==> config.mk <==
export PLATFORM = asap7
export DESIGN_NAME = store_station_scheduler
export DESIGN_NICKNAME = d
export VERILOG_FILES = /design/src/rtl/store_station_scheduler_pkg.sv /design/src/rtl/store_station_scheduler_round_robin_picker.sv /design/src/rtl/store_station_scheduler.sv
export SDC_FILE = /design/constraint.sdc
export NUM_CORES = 1
export LEC_CHECK = 0
export BUFFER_PORTS_ARGS = -buffer_cell BUFx2_ASAP7_75t_R
export CORE_MARGIN = 1.5
export CORE_UTILIZATION = 38
export CORNER = BC
export DETAILED_ROUTE_END_ITERATION = 8
export PLACE_DENSITY_LB_ADDON = 0.12
export SLEW_MARGIN = 20
export SYNTH_ARGS = -nofsm -noshare
export SYNTH_HDL_FRONTEND = slang
export SYNTH_HIERARCHICAL = 1
export SYNTH_MINIMUM_KEEP_SIZE = 0
export SYNTH_SLANG_ARGS = --single-unit
==> constraint.sdc <==
# times in ps, capacitances in fF
create_clock -name clk -period 260 [get_ports clk]
set_input_delay 52 -clock clk [delete_from_list [all_inputs] [get_ports clk]]
set_output_delay 52 -clock clk [all_outputs]
set_load 2 [all_outputs]
==> src/rtl/store_station_scheduler_pkg.sv <==
// Shared widths and helpers for the store reservation station scheduler.
// ROB_POSITION_WIDTH is the default ROB index width and must match the
// REORDER_BUFFER_SIZE_LOG value of the surrounding back end.
package store_station_scheduler_pkg;

  localparam int ROB_POSITION_WIDTH = 4;
  localparam int DATA_WIDTH         = 32;

  // Population count of a vector of up to 32 station flags.
  function automatic int unsigned count_ones(input logic [31:0] bits);
    int unsigned total;
    total = 0;
    for (int i = 0; i < 32; i++) begin
      if (bits[i]) total++;
    end
    return total;
  endfunction

endpackage

==> src/rtl/store_station_scheduler_round_robin_picker.sv <==
// Round-robin picker: finds the first set request at or after the pointer,
// wrapping around. N must be a power of two so the index wraps naturally.
module round_robin_picker #(
  parameter int N     = 4,
  parameter int N_LOG = 2
) (
  input  logic [N-1:0]     request,
  input  logic [N_LOG-1:0] pointer,
  output logic [N-1:0]     grant,
  output logic [N_LOG-1:0] index,
  output logic             any
);

  logic [N_LOG-1:0] pos;

  // Scan from the pointer upward; the first hit wins.
  always_comb begin
    // NOTE: every output of a combinational block gets a default first so
    // no path leaves it unassigned and no latch is inferred.
    grant = '0;
    index = '0;
    any   = 1'b0;
    pos   = '0;
    for (int k = 0; k < N; k++) begin
      pos = pointer + N_LOG'(k);
      if (!any && request[pos]) begin
        any   = 1'b1;
        index = pos;
        grant = N'(1) << pos;
      end
    end
  end

endmodule

==> src/rtl/store_station_scheduler.sv <==
// Store reservation station scheduler: allocates free stations to issuing
// stores and drains completed stations round-robin into one registered
// write-buffer slot with a valid/ready handshake. Flush discards everything
// except the stale payload bits, which are masked by the cleared valid.
module store_station_scheduler
  import store_station_scheduler_pkg::*;
#(
  parameter int NUM_RS                  = 4,
  parameter int NUM_RS_LOG              = 2,
  parameter int REORDER_BUFFER_SIZE_LOG = ROB_POSITION_WIDTH
) (
  input  logic                                      clk,
  input  logic                                      reset,
  input  logic                                      flush,
  input  logic                                      issue_valid,
  output logic                                      issue_ready,
  output logic [NUM_RS-1:0]                         issue_select,
  input  logic [NUM_RS-1:0]                         rs_busy,
  input  logic [NUM_RS-1:0]                         rs_done,
  input  logic [NUM_RS*REORDER_BUFFER_SIZE_LOG-1:0] rs_position,
  input  logic [NUM_RS*DATA_WIDTH-1:0]              rs_value,
  input  logic [NUM_RS*DATA_WIDTH-1:0]              rs_storeValue,
  output logic [NUM_RS-1:0]                         rs_ack,
  output logic [NUM_RS_LOG:0]                       occupancy,
  output logic                                      writeBuffer_valid,
  input  logic                                      writeBuffer_ready,
  output logic [REORDER_BUFFER_SIZE_LOG-1:0]        writeBuffer_position,
  output logic [DATA_WIDTH-1:0]                     writeBuffer_value,
  output logic [DATA_WIDTH-1:0]                     writeBuffer_storeValue
);

  localparam int OCC_W = NUM_RS_LOG + 1;

  logic [NUM_RS-1:0]     reserved;
  logic [NUM_RS_LOG-1:0] issue_ptr;
  logic [NUM_RS_LOG-1:0] grant_ptr;

  logic [NUM_RS-1:0]     free_set;
  logic [NUM_RS-1:0]     eligible;
  logic [NUM_RS-1:0]     issue_onehot;
  logic [NUM_RS_LOG-1:0] issue_idx;
  logic                  issue_any;
  logic [NUM_RS-1:0]     grant_onehot;
  logic [NUM_RS_LOG-1:0] grant_idx;
  logic                  grant_any;

  logic                  load_ok;
  logic                  issue_fire;
  logic                  grant_fire;

  logic [REORDER_BUFFER_SIZE_LOG-1:0] pick_position;
  logic [DATA_WIDTH-1:0]              pick_value;
  logic [DATA_WIDTH-1:0]              pick_store_value;

  // Candidate sets for the two pickers.
  always_comb begin
    free_set = ~reserved & ~rs_busy;
    eligible = rs_done & reserved;
  end

  round_robin_picker #(
    .N     (NUM_RS),
    .N_LOG (NUM_RS_LOG)
  ) u_issue_picker (
    .request (free_set),
    .pointer (issue_ptr),
    .grant   (issue_onehot),
    .index   (issue_idx),
    .any     (issue_any)
  );

  round_robin_picker #(
    .N     (NUM_RS),
    .N_LOG (NUM_RS_LOG)
  ) u_grant_picker (
    .request (eligible),
    .pointer (grant_ptr),
    .grant   (grant_onehot),
    .index   (grant_idx),
    .any     (grant_any)
  );

  // Handshake-facing outputs, all forced low while resetting or flushing.
  always_comb begin
    load_ok      = !writeBuffer_valid || writeBuffer_ready;
    issue_ready  = !reset && !flush && issue_any;
    issue_select = issue_ready ? issue_onehot : '0;
    issue_fire   = issue_valid && issue_ready;
    grant_fire   = !reset && !flush && load_ok && grant_any;
    rs_ack       = grant_fire ? grant_onehot : '0;
    occupancy    = reset ? '0 : OCC_W'(count_ones(32'(reserved)));
  end

  // Payload of the station the grant picker currently points at.
  always_comb begin
    pick_position    = rs_position[int'(grant_idx)*REORDER_BUFFER_SIZE_LOG +: REORDER_BUFFER_SIZE_LOG];
    pick_value       = rs_value[int'(grant_idx)*DATA_WIDTH +: DATA_WIDTH];
    pick_store_value = rs_storeValue[int'(grant_idx)*DATA_WIDTH +: DATA_WIDTH];
  end

  // Reservation bookkeeping and round-robin pointers.
  always_ff @(posedge clk) begin
    // NOTE: state registers use non-blocking assignments so every flop
    // samples pre-edge values regardless of statement order.
    if (reset || flush) begin
      reserved  <= '0;
      issue_ptr <= '0;
      grant_ptr <= '0;
    end else begin
      // Issue only targets unreserved stations and grants only reserved
      // ones, so the set and clear masks never overlap.
      reserved <= (reserved | (issue_fire ? issue_onehot : '0)) & ~rs_ack;
      if (issue_fire) issue_ptr <= issue_idx + 1'b1;
      if (grant_fire) grant_ptr <= grant_idx + 1'b1;
    end
  end

  // Write-buffer output register: load on grant, drop on acceptance.
  always_ff @(posedge clk) begin
    if (reset) begin
      writeBuffer_valid      <= 1'b0;
      writeBuffer_position   <= '0;
      writeBuffer_value      <= '0;
      writeBuffer_storeValue <= '0;
    end else if (flush) begin
      writeBuffer_valid <= 1'b0;
    end else if (grant_fire) begin
      writeBuffer_valid      <= 1'b1;
      writeBuffer_position   <= pick_position;
      writeBuffer_value      <= pick_value;
      writeBuffer_storeValue <= pick_store_value;
    end else if (writeBuffer_ready) begin
      writeBuffer_valid <= 1'b0;
    end
  end

  // Grants and allocations are one-hot and never target the same station.
  a_ack_onehot : assert property (@(posedge clk) disable iff (reset) $onehot0(rs_ack));
  a_sel_onehot : assert property (@(posedge clk) disable iff (reset) $onehot0(issue_select));
  a_no_overlap : assert property (@(posedge clk) disable iff (reset)
                                  (issue_fire ? (issue_onehot & rs_ack) : '0) == '0);

endmodule

==> asap7_excerpts/config.mk <==
# Excerpt of asap7/config.mk
# A value set with ?= is a default, which the design's own settings replace.
export DONT_USE_CELLS          = *x1p*_ASAP7* *xp*_ASAP7*
export DONT_USE_CELLS          += SDF* ICG*
export PLACE_DENSITY ?= 0.60
export MIN_ROUTING_LAYER       ?= M2
export MIN_CLK_ROUTING_LAYER   ?= M4
export MAX_ROUTING_LAYER       ?= M7
==> asap7_excerpts/tech.lef <==
# Excerpt of asap7/lef/asap7_tech_1x_201209.lef
LAYER M1
  TYPE ROUTING ;
  DIRECTION VERTICAL ;
  PITCH 0.036 ;
  WIDTH 0.018 ;
END M1
LAYER M2
  TYPE ROUTING ;
  DIRECTION HORIZONTAL ;
  WIDTH 0.018 ;
  PITCH 0.045 0.036 ;
END M2
LAYER M3
  TYPE ROUTING ;
  DIRECTION VERTICAL ;
  PITCH 0.036 ;
  WIDTH 0.018 ;
END M3
LAYER M4
  TYPE ROUTING ;
  DIRECTION HORIZONTAL ;
  PITCH 0.048 ;
  WIDTH 0.024 ;
END M4
LAYER M5
  TYPE ROUTING ;
  DIRECTION VERTICAL ;
  PITCH 0.048 ;
  WIDTH 0.024 ;
END M5
LAYER M6
  TYPE ROUTING ;
  DIRECTION HORIZONTAL ;
  PITCH 0.064 ;
  WIDTH 0.032 ;
END M6
LAYER M7
  TYPE ROUTING ;
  DIRECTION VERTICAL ;
  PITCH 0.064 ;
  WIDTH 0.032 ;
  TYPE ROUTING ;
  DIRECTION VERTICAL ;
END M7
# Excerpt of asap7/lef/asap7sc7p5t_28_R_1x_220121a.lef
SITE asap7sc7p5t
  CLASS CORE ;
  SIZE 0.054 BY 0.270 ;
END asap7sc7p5t
==> asap7_excerpts/setRC.tcl <==
# Excerpt of asap7/setRC.tcl
# kohm/um and fF/um, for estimates until the routed wires are extracted.
set_layer_rc -layer M2 -resistance 4.62311E-02 -capacitance 1.84542E-01
set_layer_rc -layer M3 -resistance 3.63251E-02 -capacitance 1.53955E-01
set_layer_rc -layer M4 -resistance 2.03083E-02 -capacitance 1.89434E-01
set_layer_rc -layer M5 -resistance 1.93005E-02 -capacitance 1.71593E-01
set_layer_rc -layer M6 -resistance 1.18619E-02 -capacitance 1.76146E-01
set_layer_rc -layer M7 -resistance 1.25311E-02 -capacitance 1.47030E-01
set_wire_rc -signal -resistance 3.23151E-02 -capacitance 1.73323E-01
set_wire_rc -clock -resistance 5.13971E-02 -capacitance 1.44549E-01
==> asap7_excerpts/cells.lib <==
/* Excerpt of the cell library that the flow read, with its values unchanged. Cells: for some kinds
   of gate, the type with the most total area after synthesis (run 1). Some cells of the worst setup
   path after synthesis (run 1) are included. Some of that path's arcs have their delay table, in
   full. Further tables are examples, with their first few index points only. All files have the
   units and conditions of the first. Other cells, attributes and tables are omitted. */
/* asap7/lib/NLDM/asap7sc7p5t_AO_RVT_FF_nldm_211120.lib.gz */
library (asap7sc7p5t_AO_RVT_FF_nldm_211120) {
  delay_model : table_lookup;
  capacitive_load_unit (1,ff);
  leakage_power_unit : "1pW";
  time_unit : "1ps";
  voltage_unit : "1V";
  input_threshold_pct_fall : 50;
  input_threshold_pct_rise : 50;
  nom_temperature : 0;
  nom_voltage : 0.77;
  output_threshold_pct_fall : 50;
  output_threshold_pct_rise : 50;
  slew_lower_threshold_pct_fall : 10;
  slew_lower_threshold_pct_rise : 10;
  slew_upper_threshold_pct_fall : 90;
  slew_upper_threshold_pct_rise : 90;
  operating_conditions (PVT_0P77V_0C) {
    process : 1;
    temperature : 0;
    voltage : 0.77;
  }
  power_lut_template (power_template_7x7_x1) {
    variable_1 : input_transition_time;
    variable_2 : total_output_net_capacitance;
  }
  cell (AO211x2_ASAP7_75t_R) {
    area : 0.23328;
    leakage_power () {
      value : 124.736;
    }
    pin (Y) {
      direction : output;
      function : "(A1 * A2) + (B) + (C)";
      internal_power () {
        related_pin : "C";
        when : "(!A1 * !A2 * !B)";
        rise_power (power_template_7x7_x1) {
          index_1 ("5, 10");
          index_2 ("1.44, 2.88, 5.76");
          values ( \
            "0.190729, 0.200096, 0.211652", \
            "0.179687, 0.188369, 0.199908" \
          );
        }
      }
    }
    pin (A1) {
      direction : input;
      capacitance : 0.99904;
    }
    pin (A2) {
      direction : input;
      capacitance : 0.946684;
    }
    pin (B) {
      direction : input;
      capacitance : 0.903784;
    }
    pin (C) {
      direction : input;
      capacitance : 0.944065;
    }
  }
}
/* asap7/lib/NLDM/asap7sc7p5t_INVBUF_RVT_FF_nldm_220122.lib.gz */
library (asap7sc7p5t_INVBUF_RVT_FF_nldm_211120) {
  lu_table_template (delay_template_7x7_x1) {
    variable_1 : input_net_transition;
    variable_2 : total_output_net_capacitance;
  }
  cell (BUFx12f_ASAP7_75t_R) {
    area : 0.26244;
    pin (Y) {
      direction : output;
      function : "A";
      timing () {
        related_pin : "A";
        timing_sense : positive_unate;
        timing_type : combinational;
        cell_fall (delay_template_7x7_x1) {
          index_1 ("5, 10, 20, 40, 80, 160, 320");
          index_2 ("5.76, 11.52, 23.04, 46.08, 92.16, 184.32, 368.64");
          values ( \
            "12.252, 13.9989, 16.9135, 22.1278, 31.9075, 51.2091, 89.6831", \
            "13.8548, 15.603, 18.5397, 23.7199, 33.5404, 52.8436, 91.3182", \
            "16.8647, 18.6264, 21.5805, 26.7748, 36.5894, 55.8234, 94.3049", \
            "21.2243, 23.0763, 26.1282, 31.413, 41.3017, 60.529, 99.0054", \
            "27.3667, 29.3252, 32.5475, 37.9913, 47.9343, 67.343, 105.668", \
            "35.987, 38.1467, 41.6004, 47.2449, 57.2506, 76.5994, 115.15", \
            "48.4865, 50.9096, 54.6943, 60.816, 71.0482, 90.4158, 128.824" \
          );
        }
      }
    }
    pin (A) {
      direction : input;
      capacitance : 2.60175;
    }
  }
  cell (INVx1_ASAP7_75t_R) {
    area : 0.04374;
    leakage_power () {
      value : 32.6162;
    }
    pin (Y) {
      direction : output;
      function : "!A";
      timing () {
        related_pin : "A";
        timing_sense : negative_unate;
        timing_type : combinational;
        cell_fall (delay_template_7x7_x1) {
          index_1 ("5, 10, 20, 40, 80, 160, 320");
          index_2 ("0.72, 1.44, 2.88, 5.76, 11.52, 23.04, 46.08");
          values ( \
            "4.69356, 6.37879, 9.72935, 16.3992, 29.7051, 56.2699, 109.458", \
            "5.91043, 7.93671, 11.3697, 17.9746, 31.2557, 57.8164, 110.967", \
            "7.4414, 10.1602, 14.3589, 21.2492, 34.4354, 61.0358, 114.182", \
            "9.35102, 13.0167, 18.6943, 27.2499, 40.9069, 67.4718, 120.526", \
            "11.6061, 16.525, 24.021, 35.6269, 53.035, 80.1167, 133.667", \
            "14.0438, 20.6049, 30.6629, 45.8437, 69.4384, 104.651, 159.314", \
            "15.9662, 24.7547, 38.2493, 58.9832, 90.5531, 137.12, 207.424" \
          );
        }
      }
    }
    pin (A) {
      direction : input;
      capacitance : 0.683716;
    }
  }
}
/* asap7/lib/NLDM/asap7sc7p5t_OA_RVT_FF_nldm_211120.lib.gz */
library (asap7sc7p5t_OA_RVT_FF_nldm_211120) {
  cell (OA211x2_ASAP7_75t_R) {
    area : 0.11664;
    leakage_power () {
      value : 109.87;
    }
    pin (Y) {
      direction : output;
      function : "(A1 * B * C) + (A2 * B * C)";
    }
    pin (A1) {
      direction : input;
      capacitance : 0.541166;
    }
    pin (A2) {
      direction : input;
      capacitance : 0.570419;
    }
    pin (B) {
      direction : input;
      capacitance : 0.437017;
    }
    pin (C) {
      direction : input;
      capacitance : 0.447261;
    }
  }
}
/* asap7/lib/NLDM/asap7sc7p5t_SIMPLE_RVT_FF_nldm_211120.lib.gz */
library (asap7sc7p5t_SIMPLE_RVT_FF_nldm_250407) {
  cell (AND2x2_ASAP7_75t_R) {
    area : 0.08748;
    cell_leakage_power : 91.3895;
    leakage_power () {
      value : 91.3895;
    }
    pin (Y) {
      direction : output;
      function : "(A * B)";
    }
    pin (A) {
      direction : input;
      capacitance : 0.565527;
    }
    pin (B) {
      direction : input;
      capacitance : 0.577011;
    }
  }
}
/* asap7/lib/NLDM/asap7sc7p5t_SEQ_RVT_FF_nldm_220123.lib */
library (asap7sc7p5t_SEQ_RVT_FF_nldm_220123) {
  cell (DFFHQNx1_ASAP7_75t_R) {
    area : 0.2916;
    leakage_power () {
      value : 150.698;
    }
    pin (QN) {
      direction : output;
      function : "IQN";
    }
    pin (CLK) {
      direction : input;
      capacitance : 0.52201;
    }
    pin (D) {
      direction : input;
      capacitance : 0.62135;
    }
    ff (IQN,IQNN) {
      clocked_on : "CLK";
      next_state : "!D";
    }
  }
}
* The excerpt's cells in the synthesized netlist (run 1)
Cells by type:
- AO211x2 | count 136, total area 31.726 µm²
- DFFHQNx1 | count 77, total area 22.453 µm²
- AND2x2 | count 146, total area 12.772 µm²
- OA211x2 | count 77, total area 8.981 µm²
- INVx1 | count 89, total area 3.893 µm²
- BUFx12f | count 11, total area 2.887 µm²
- types not in the excerpt (29) | count 234, total area 31.872 µm²
- all cells | count 770, total area 114.584 µm²

* Slew, load and delay along the worst setup path after synthesis (run 1)
OpenSTA, ideal clock, no wires.
Start of the path: kind register to output, launch clock arrival 0.0 ps
Arc by arc:
- DFFHQNx1 | timing arc CLK -> QN, transitions rise -> rise, slew at the input 0.0 ps, load capacitance 2.95 fF, arc delay 41.2 ps
- INVx1 | timing arc A -> Y, transitions rise -> fall, slew at the input 26.3 ps, load capacitance 2.92 fF, arc delay 15.8 ps
- AND2x2 | timing arc A -> Y, transitions fall -> fall, slew at the input 19.9 ps, load capacitance 2.60 fF, arc delay 21.6 ps
- BUFx12f | timing arc A -> Y, transitions fall -> fall, slew at the input 10.2 ps, load capacitance 9.88 fF, arc delay 15.2 ps
- OR4x1 | timing arc D -> Y, transitions fall -> fall, slew at the input 8.6 ps, load capacitance 2.00 fF, arc delay 30.7 ps
- OAI21x1 | timing arc B -> Y, transitions fall -> rise, slew at the input 16.4 ps, load capacitance 5.29 fF, arc delay 14.7 ps
- NOR2x2 | timing arc B -> Y, transitions rise -> fall, slew at the input 38.4 ps, load capacitance 19.33 fF, arc delay 37.6 ps
- BUFx12f | timing arc A -> Y, transitions fall -> fall, slew at the input 54.1 ps, load capacitance 12.07 fF, arc delay 25.4 ps
- AND2x4 | timing arc B -> Y, transitions fall -> fall, slew at the input 11.2 ps, load capacitance 2.00 fF, arc delay 14.7 ps
At the end point: arrival time 217.0 ps, data required time 208.0 ps, setup slack -9.0 ps

==> results.py, run 1 <==
metrics = {
    "cts": {
        "cts_buffer_depth": 2,
        "path_clk_slew_ps": 22,
        "cts_sinks": 77,
        "cts_tree": "done",
        "htreeDepth": 3,
        "clock_latency_ps": 49,
        "cts_root_buf": "BUFx4",
        "numCtsBuffers": 9,
        "postCtsHoldBufs": 0,
    },
    "run_status": {
        "violations": "negative setup slack",
        "status": "finished with violations",
    },
    "yosys": {
        "ys_seq_area_frac": 0.1960,
        "yosysTopAreaCell": "AO211x2",
        "synth_cell_types": 35,
        "synth_ff_type": "DFFHQNx1",
        "yosys-top-cells-count": "AND2x2 (146), AO211x2 (136), INVx1 (89)",
        "yosysMostFrequentCell": "AND2x2",
        "postSynthCellCount": 770,
        "avgSynthCellArea_um2": 0.1488,
        "syn-num-nets": 1055,
        "synth_seq_cells": 77,
        "async_reset_ff_frac": 0,
        "netlist_area_um2": 114.6,
        "synthTopCellsByArea": "AO211x2 (28%), DFFHQNx1 (20%), AO31x2 (14%)",
        "synth_top_area_frac": 0.2769,
        "yosys_warnings": 34,
    },
    "route": {
        "ant_nets": 0,
        "route.m3.wl_um": 1354,
        "route.detailed.vias_per_inst": 7.017,
        "wl_m2_um": 1247,
        "drc": 0,
        "m4_length_um": 364,
        "wl_per_cell_um": 2.663,
        "drtIter0Drc": 127,
        "finalWirelength_um": 3369,
        "drtPass1Iterations": 4,
        "vias": 8877,
    },
    "worst_setup_path": {
        "critPathTopFamily": "simple AND/OR/NAND/NOR gates",
        "critical_path.slowest_cell": "DFFHQNx1",
        "crit_path_end_kind": "primary output",
        "crit_fanout": 5,
        "critPathBufInv": 2,
        "max_stage_delay_ps": 44,
        "arrival_ps": 218,
        "rrSetupSlack_ps": -1,
        "cp_cell_sequence": "INVx2 > AND2x4 > OR4x1 > OAI21x1 > NOR2x2 > AND2x2 > BUFx3",
        "crit_type": "reg -> out",
        "start_kind": "flop",
        "cp.required_ps": 208,
    },
    "min_path": {
        "hold_path_class": "in -> reg",
    },
    "floorplanning": {
        "num_rows": 63,
        "ioPinCount": 366,
        "die-area_um2": 414.7,
        "fp.dieH_um": 20.36,
        "die_w_um": 20.36,
        "start_util": 0.3886,
        "core_um2": 294.9,
    },
    "timing": {
        "finalSetupViolCount": 13,
        "drv_slew": 0,
        "whs_ps": 24.17,
        "finalCritPeriodShare": 1.037,
        "skew_ps": 4.280,
        "setup_ws_ps": -9.519,
        "max_clock_freq_ghz": 3.710,
        "slew_headroom": 0.4471,
        "finalCriticalPeriod_ps": 269.5,
        "tightestPinTransition_ps": 176.9,
        "hold_violations": 0,
        "rsz0062_at_grt": "yes",
    },
    "layout": {
        "nFillCells": 1514,
        "antenna_cells": 0,
        "drive_above_1_share": 0.8156,
        "nets": 1420,
        "syn_to_final_growth_pct": 28.34,
        "fin_util": 0.4987,
    },
    "power_and_ir_drop": {
        "power.leakage_nw": 99.74,
        "p_per_area_mw_per_mm2": 6697,
        "ir_drop_mv": 2.824,
        "finalPower_uw": 984.9,
    },
    "grt": {
        "grt_use_total": 0.09524,
        "grt_max_degree": 73,
        "grt_pass1_wl_um": 4895,
        "grt_pass1_vias": 8605,
        "grt_overflow": 0,
    },
    "place": {
        "hpwl_um": 2617,
        "io_buffer_count": 365,
        "place_congestion": 0.5513,
    },
    "run": {
        "maxCapViolCount": 0,
    },
}
[path summary, 6_finish.rpt]
check,start,endpoint,cells past startpoint
worst max-delay path,reserved[1],rs_ack[2],7
worst min-delay path,writeBuffer_ready,writeBuffer_valid,3
worst max register to register,reserved[1],writeBuffer_value[29],8
worst min register to register,reserved[3],reserved[3],2
[area by class of cell]
| type | instances | area [um^2] | share of cell area |
|---|---|---|---|
| sequential | 77 | 22.45 | 0.1527 |
| clock inverter | 3 | 0.2187 | 0.001487 |
| clock buffer | 12 | 1.385 | 0.009419 |
| timing repair buffer | 436 | 35.40 | 0.2407 |
| tap | 126 | 3.674 | 0.02499 |
| inverter | 95 | 4.593 | 0.03123 |
| multi-input combinational | 516 | 79.33 | 0.5395 |
[state kept, by name, indices dropped and copies added (netlist names)]
register                flops
writeBuffer_position        4
writeBuffer_storeValue     32
issue_ptr                   2
reserved                    4
grant_ptr                   2
writeBuffer_value          32
writeBuffer_valid           1
[metrics by stage]
step                      area [um^2]  TNS (ps)  instances  setup slack, ps
final                           147.1    -63.73       1265           -9.519
after detailed placement        142.3         0       1225            10.95
after CTS                       146.1    -59.42       1257           -11.99
after floorplan                 114.7    -3.296        770           -1.648
after global placement          142.3         0       1225            11.08
after global routing            147.1    -137.0       1265           -19.21
[worst min-delay path, stage by stage]
cell    delay (ps)
BUFx2           12
NOR2x1           6
OA21x2          16
[routing by layer]
metal  GRT usage  up-vias  part of all wire
M7             0        -                 0
M6             0        0                 0
M5       0.06659        0              0.12
M4       0.04177      243              0.11
M3        0.1645      560              0.40
M2        0.2009     4571              0.37
M1             -     3503                 -
[cells in the final DEF (no fill, tap or decap), types with 3 or more instances in the layout]
cell type  count
BUFx3         48
BUFx4          9
AND3x1         7
AND4x1         4
NOR2x1         6
OA211x2       77
INVx1         79
INVx3          5
OAI21x1        3
NAND2x1        6
INVx2         12
NOR2x2         5
AO21x1        17
BUFx6f        30
OA21x2        11
AND2x4         8
XOR2x2         3
AO31x2        68
DFFHQNx1      77
OR4x1          3
BUFx2        356
AND2x2       142
AO211x2      136
[kinds of logic (layout without fill, tap and decap cells)]
| logic type | after synthesis | count (layout) | share of synthesized area |
|---|---|---|---|
| AOI/OAI and AO/OA | 322 | 322 | 0.5317 |
| and+or+nand+nor | 188 | 188 | 0.1481 |
| buffers and inverters | 177 | 546 | 0.1160 |
| DFF | 77 | 77 | 0.1960 |
| xor gates and xnor gates | 5 | 5 | 0.006998 |
| adders and majority gates | 1 | 1 | 0.001145 |
[what timing repair did]
| item | 4_1_cts | 5_1_grt |
|---|---|---|
| pin swaps | 14 | 11 |
| endpoints found under the setup margin | 9 | 21 |
| gates resized for setup | 23 | 6 |
| gates cloned | 0 | 0 |
| setup buffers | 17 | 8 |
[power breakdown]
| part | switching (mW) | leakage, nW | total [mW] | internal [mW] |
|---|---|---|---|---|
| Combinational | 0.0906 | 85.8 | 0.230 | 0.139 |
| Sequential | 0.00116 | 12.7 | 0.450 | 0.449 |
| Clock | 0.172 | 1.23 | 0.305 | 0.133 |
| Total | 0.264 | 99.7 | 0.985 | 0.721 |
Power figures use the tool's default switching activity.
==> run 2, diff against run 1 <==
==> constraint.sdc (replaced) <==
# times in ps, capacitances in fF
create_clock -name clk -period 260 [get_ports clk]
set_input_delay 52 -clock clk [delete_from_list [all_inputs] [get_ports clk]]
set_output_delay 52 -clock clk [all_outputs]
set_load 1 [all_outputs]
==> run 2 against run 1 <==
  * The run still ends with negative setup slack unresolved
  * Setup slack improved by 2.2 ps
  * Critical path depth increased by 2
  * Die area unchanged
  * Core utilization decreased by 0.49 points
  * Count of clock-buffer cells in the layout unchanged
  * Sequential share of layout area increased by 0.15 points
  * Largest cell class unchanged
  * Register-to-register slack improved by 5 ps
  * Flip-flop and latch count unchanged
  * Fmax increased by 0.84%
  * Power decreased by 0.47%
  * Clock skew decreased by 0.58 ps
  * Non-clock buffer count decreased by 17
==> results.py, run 2 (synthesis gave the netlist of run 1 again) <==
metrics = {
    "timing": {
        "slew_headroom": 0.3586,
        "tightestPinTransition_ps": 205.2,
        "hold_violations": 0,
        "skew_ps": 3.699,
        "rsz0062_at_grt": "yes",
        "setup_tns_ps": -33.21,
        "max_clock_freq_ghz": 3.741,
        "drv_slew": 0,
        "finalCriticalPeriod_ps": 267.3,
        "finalSetupViolCount": 5,
        "finalCritPeriodShare": 1.028,
        "setup_ws_ps": -7.278,
    },
    "power_and_ir_drop": {
        "ir_drop_mv": 2.433,
        "power.leakage_nw": 97.68,
        "p_per_area_mw_per_mm2": 6732,
    },
    "route": {
        "m4_length_um": 368,
        "wl_per_cell_um": 2.725,
        "finalWirelength_um": 3401,
        "route.m3.wl_um": 1381,
        "drc": 0,
        "route.detailed.vias_per_inst": 7.024,
        "drtPass1Iterations": 4,
        "wl_m2_um": 1253,
        "ant_nets": 0,
        "drtIter0Drc": 102,
        "vias": 8766,
    },
    "layout": {
        "syn_to_final_growth_pct": 27.08,
        "drive_above_1_share": 0.8111,
        "nets": 1403,
        "final_common_cell": "BUFx2",
        "antenna_cells": 0,
        "nFillCells": 1506,
        "postLayoutCellArea_um2": 145.6,
        "fin_util": 0.4938,
        "final_cell_mix": "BUFx2 (357), AND2x2 (143), AO211x2 (136)",
        "reg_top3": "writeBuffer_storeValue (32), writeBuffer_value (32)",
    },
    "floorplanning": {
        "ioPinCount": 366,
        "fp.dieH_um": 20.36,
        "die_w_um": 20.36,
        "num_rows": 63,
        "start_util": 0.3886,
        "die-area_um2": 414.7,
        "core_um2": 294.9,
    },
    "worst_setup_path": {
        "arrival_ps": 215,
        "crit_path_end_kind": "primary output",
        "cp.required_ps": 208,
        "crit_type": "reg -> out",
        "reg2reg_depth": 8,
        "start_kind": "flop",
        "crit_fanout": 6,
    },
    "run_status": {
        "status": "finished with violations",
        "violations": "negative setup slack",
    },
    "place": {
        "dpl_cell_area_um2": 140.9,
        "place_congestion": 0.5636,
        "hpwl_um": 2584,
        "io_buffer_count": 365,
        "dp_slack_ps": 7.705,
    },
    "min_path": {
        "hold_path_class": "in -> reg",
        "holdPathStages": 3,
    },
    "run": {
        "maxCapViolCount": 0,
    },
    "cts": {
        "path_clk_slew_ps": 20,
        "cts_sinks": 77,
        "cts_buffer_depth": 2,
        "htreeDepth": 3,
        "clock_latency_ps": 49,
        "numCtsBuffers": 9,
        "cts_root_buf": "BUFx4",
        "cts_tree": "done",
    },
    "grt": {
        "grt_max_degree": 73,
        "grt_overflow": 0,
        "grt_pass1_wl_um": 4876,
        "grt_pass1_vias": 8521,
        "grt_use_total": 0.09502,
    },
}
-- run 2: cell types whose count changed in the layout (fill, tap and decap cells not counted), sizes merged --
cell  delta
BUF     -17
-- run 2: final timing paths --
check,startpoint,to,slack [ps]
setup / recovery,reserved[2],issue_select[0],-7
hold / removal,writeBuffer_ready,writeBuffer_valid,24
setup reg to reg,reserved[2],writeBuffer_value[15],4
hold reg to reg,grant_ptr[0],grant_ptr[0],57
-- run 2: critical path, cell delays in order (launching register included) --
cell and delay (ps):
DFFHQNx1 41, INVx1 10, BUFx3 16, NOR2x2 13
NOR2x1 12, AO21x1 17, AO22x2 19, AND2x4 13
AND3x1 11, BUFx3 13
-- run 2: area by class of cell --
class | instances | area (um^2) | area share
well taps | 126 | 3.674 | 0.02523
repair buffers | 419 | 34.04 | 0.2338
multi-input cells | 516 | 79.27 | 0.5444
clock buffers | 12 | 1.385 | 0.009512
inverters | 95 | 4.564 | 0.03134
clock inverters | 3 | 0.2187 | 0.001502
flip-flops and latches | 77 | 22.45 | 0.1542
-- run 2: per-layer routing --
| metal | part of all wire | GRT usage | vias up |
|---|---|---|---|
| M3 | 0.41 | 0.1671 | 565 |
| M7 | 0 | 0 | - |
| M6 | 0 | 0 | 0 |
| M5 | 0.12 | 0.06464 | 0 |
| M4 | 0.11 | 0.04412 | 251 |
| M1 | - | - | 3469 |
| M2 | 0.37 | 0.1964 | 4481 |
-- run 2: power breakdown --
group / total [mW] / leakage, nW / internal (mW) / switching [mW]
sequential: 0.450 / 12.7 / 0.449 / 0.00115
combinational: 0.227 / 83.7 / 0.138 / 0.0885
clock: 0.304 / 1.23 / 0.133 / 0.171
total: 0.980 / 97.7 / 0.720 / 0.260
-- run 2: through the flow --
stage	hold WS [ps]	instances	total power, mW
5_1_grt	21.20	1248	1.009
4_1_cts	21.58	1243	0.9890
3_3_place_gp	54.12	1209	0.6868
6_report	23.85	1248	0.9802
3_5_place_dp	53.94	1209	0.6870
2_1_floorplan	54.91	770	0.5761
-- run 2: what timing repair did --
item,CTS,global route
gates resized for setup,17,6
hold endpoints to repair,0,0
endpoints found under the setup margin,9,30
hold buffers,0,0
setup buffers,19,5
pin swaps,11,9
cloned,0,1
==> run 3, diff against run 2 <==
- CELL_PAD_IN_SITES_DETAIL_PLACEMENT: not set -> 1
- CELL_PAD_IN_SITES_GLOBAL_PLACEMENT: not set -> 2
- CORE_UTILIZATION: 38 -> 29
==> run 3 against run 2 <==
  * The run still ends with negative setup slack unresolved
  * Worst hold slack worse by 2.4 ps
  * Clock power grew 9.5%
  * Routed wire length grew 16%
  * Die area increased by 26%
  * Largest power group unchanged
  * Critical path type unchanged
==> results.py, run 3 (synthesis gave the netlist of run 1 again) <==
metrics = {
    "layout": {
        "final_cell_mix": "BUFx2 (356), AND2x2 (136), AO211x2 (136)",
        "postLayoutCellArea_um2": 149.3,
        "nFillCells": 2309,
        "syn_to_final_growth_pct": 30.27,
        "antenna_cells": 0,
        "fin_util": 0.3821,
        "nets": 1422,
        "drive_above_1_share": 0.8135,
        "reg_top3": "writeBuffer_storeValue (32), writeBuffer_value (32)",
        "final_common_cell": "BUFx2",
    },
    "worst_setup_path": {
        "crit_path_end_kind": "primary output",
        "max_stage_delay_ps": 43,
        "startpoint": "reserved[0]",
        "start_kind": "flop",
        "critPathTopFamily": "compound AO/OA/AOI/OAI gates",
        "cp_cell_sequence": "INVx2 > AND2x4 > BUFx6f > NAND2x2 > AO21x1 > OA211x2 > AND2x2 > BUFx3",
        "crit_fanout": 6,
        "critPathBufInv": 3,
        "crit_type": "reg -> out",
        "arrival_ps": 222,
        "critical_path.slowest_cell": "DFFHQNx1",
        "cp.required_ps": 208,
        "worstReg2RegStart": "reserved[1]",
    },
    "floorplanning": {
        "die-area_um2": 523.4,
        "core_um2": 390.6,
        "die_w_um": 22.88,
        "ioPinCount": 366,
        "num_rows": 73,
        "fp.dieH_um": 22.88,
        "start_util": 0.2933,
    },
    "route": {
        "drc": 0,
        "drtIter0Drc": 116,
        "wl_per_cell_um": 3.058,
        "m4_length_um": 412,
        "drtPass1Iterations": 4,
        "wl_m2_um": 1550,
        "ant_nets": 0,
        "route.detailed.vias_per_inst": 7.002,
        "vias": 9019,
        "route.m3.wl_um": 1657,
        "finalWirelength_um": 3939,
    },
    "place": {
        "dpl_cell_area_um2": 142.3,
        "place_congestion": 0.5419,
        "io_buffer_count": 365,
        "hpwl_um": 3014,
    },
    "timing": {
        "finalCritPeriodShare": 1.053,
        "finalSetupViolCount": 8,
        "finalCriticalPeriod_ps": 273.9,
        "max_clock_freq_ghz": 3.651,
        "hold_violations": 0,
        "setup_ws_ps": -13.87,
        "rsz0062_at_grt": "yes",
        "drv_slew": 0,
        "slew_headroom": 0.5814,
        "tightestPinTransition_ps": 133.9,
        "skew_ps": 3.294,
    },
    "cts": {
        "clock_latency_ps": 51,
        "postCtsHoldBufs": 0,
        "cts_buffer_depth": 2,
        "cts_tree": "done",
        "htreeDepth": 3,
        "cts_sinks": 77,
        "path_clk_slew_ps": 20,
        "cts_root_buf": "BUFx4",
        "numCtsBuffers": 9,
    },
    "run": {
        "maxCapViolCount": 0,
    },
    "grt": {
        "grt_max_degree": 76,
        "grt_overflow": 0,
        "grt_use_total": 0.08816,
        "grt_pass1_wl_um": 5635,
        "grt_pass1_vias": 8927,
    },
    "run_status": {
        "status": "finished with violations",
        "violations": "negative setup slack",
    },
    "min_path": {
        "hold_path_class": "in -> reg",
        "hp-start": "writeBuffer_ready",
    },
    "power_and_ir_drop": {
        "p_per_area_mw_per_mm2": 6801,
        "ir_drop_mv": 2.674,
        "power.leakage_nw": 102.2,
    },
}
[run 3: worst reg2reg max path: cells and delay by family, from the launching register on]
family	cells	stage delay, ps
AND/OR/NAND/NOR	3	66
buffers and inverters	5	80
AO/OA/AOI/OAI	2	60
flip-flops	1	44
[run 3: what timing repair did]
item	in CTS	in global routing
resized for setup	24	20
pin swaps	16	19
gates cloned	0	1
setup buffers	21	11
endpoints found under the setup margin	9	68
[run 3: layer usage]
metal,vias up,part of all wire,track usage
M1,3508,-,-
M2,4774,0.39,0.1839
M3,530,0.42,0.1585
M4,207,0.10,0.04596
M5,0,0.081,0.04763
M6,0,0,0
M7,-,0,0
[run 3: cell type report]
type                            count  area (um^2)  area share
Clock buffer                       14        1.618     0.01084
Clock inverter                      2       0.1458   0.0009768
Inverter                           95        4.593     0.03077
Multi-Input combinational cell    516        79.78      0.5345
Sequential cell                    77        22.45      0.1504
Tap cell                          146        4.257     0.02852
Timing Repair Buffer              438        36.42      0.2440
[run 3: worst paths after layout]
kind | end | depth (start not counted) | slack, ps
worst max-delay path | rs_ack[3] | 8 | -14
worst min-delay path | writeBuffer_valid | 3 | 21
worst max register to register | writeBuffer_storeValue[26] | 10 | 4
worst min register to register | reserved[1] | 2 | 56
[run 3: stage by stage]
step	power (mW)	worst slack (ps)	setup TNS (ps)	instances	hold WS [ps]
finish	1.015	-13.87	-69.21	1288	21.40
global route	1.047	-25.39	-180.1	1288	18.30
CTS	1.023	-18.32	-113.5	1276	17.99
detailed placement	0.6927	6.212	0	1239	55.28
global placement	0.6929	7.721	0	1239	55.12
floorplan	0.5761	-0.8784	-1.757	770	54.91
[run 3: report_power, final]
part / internal [mW] / switching, mW
Sequential: 0.449 / 0.00117
Combinational: 0.140 / 0.0922
Clock: 0.149 / 0.184
Total: 0.738 / 0.277
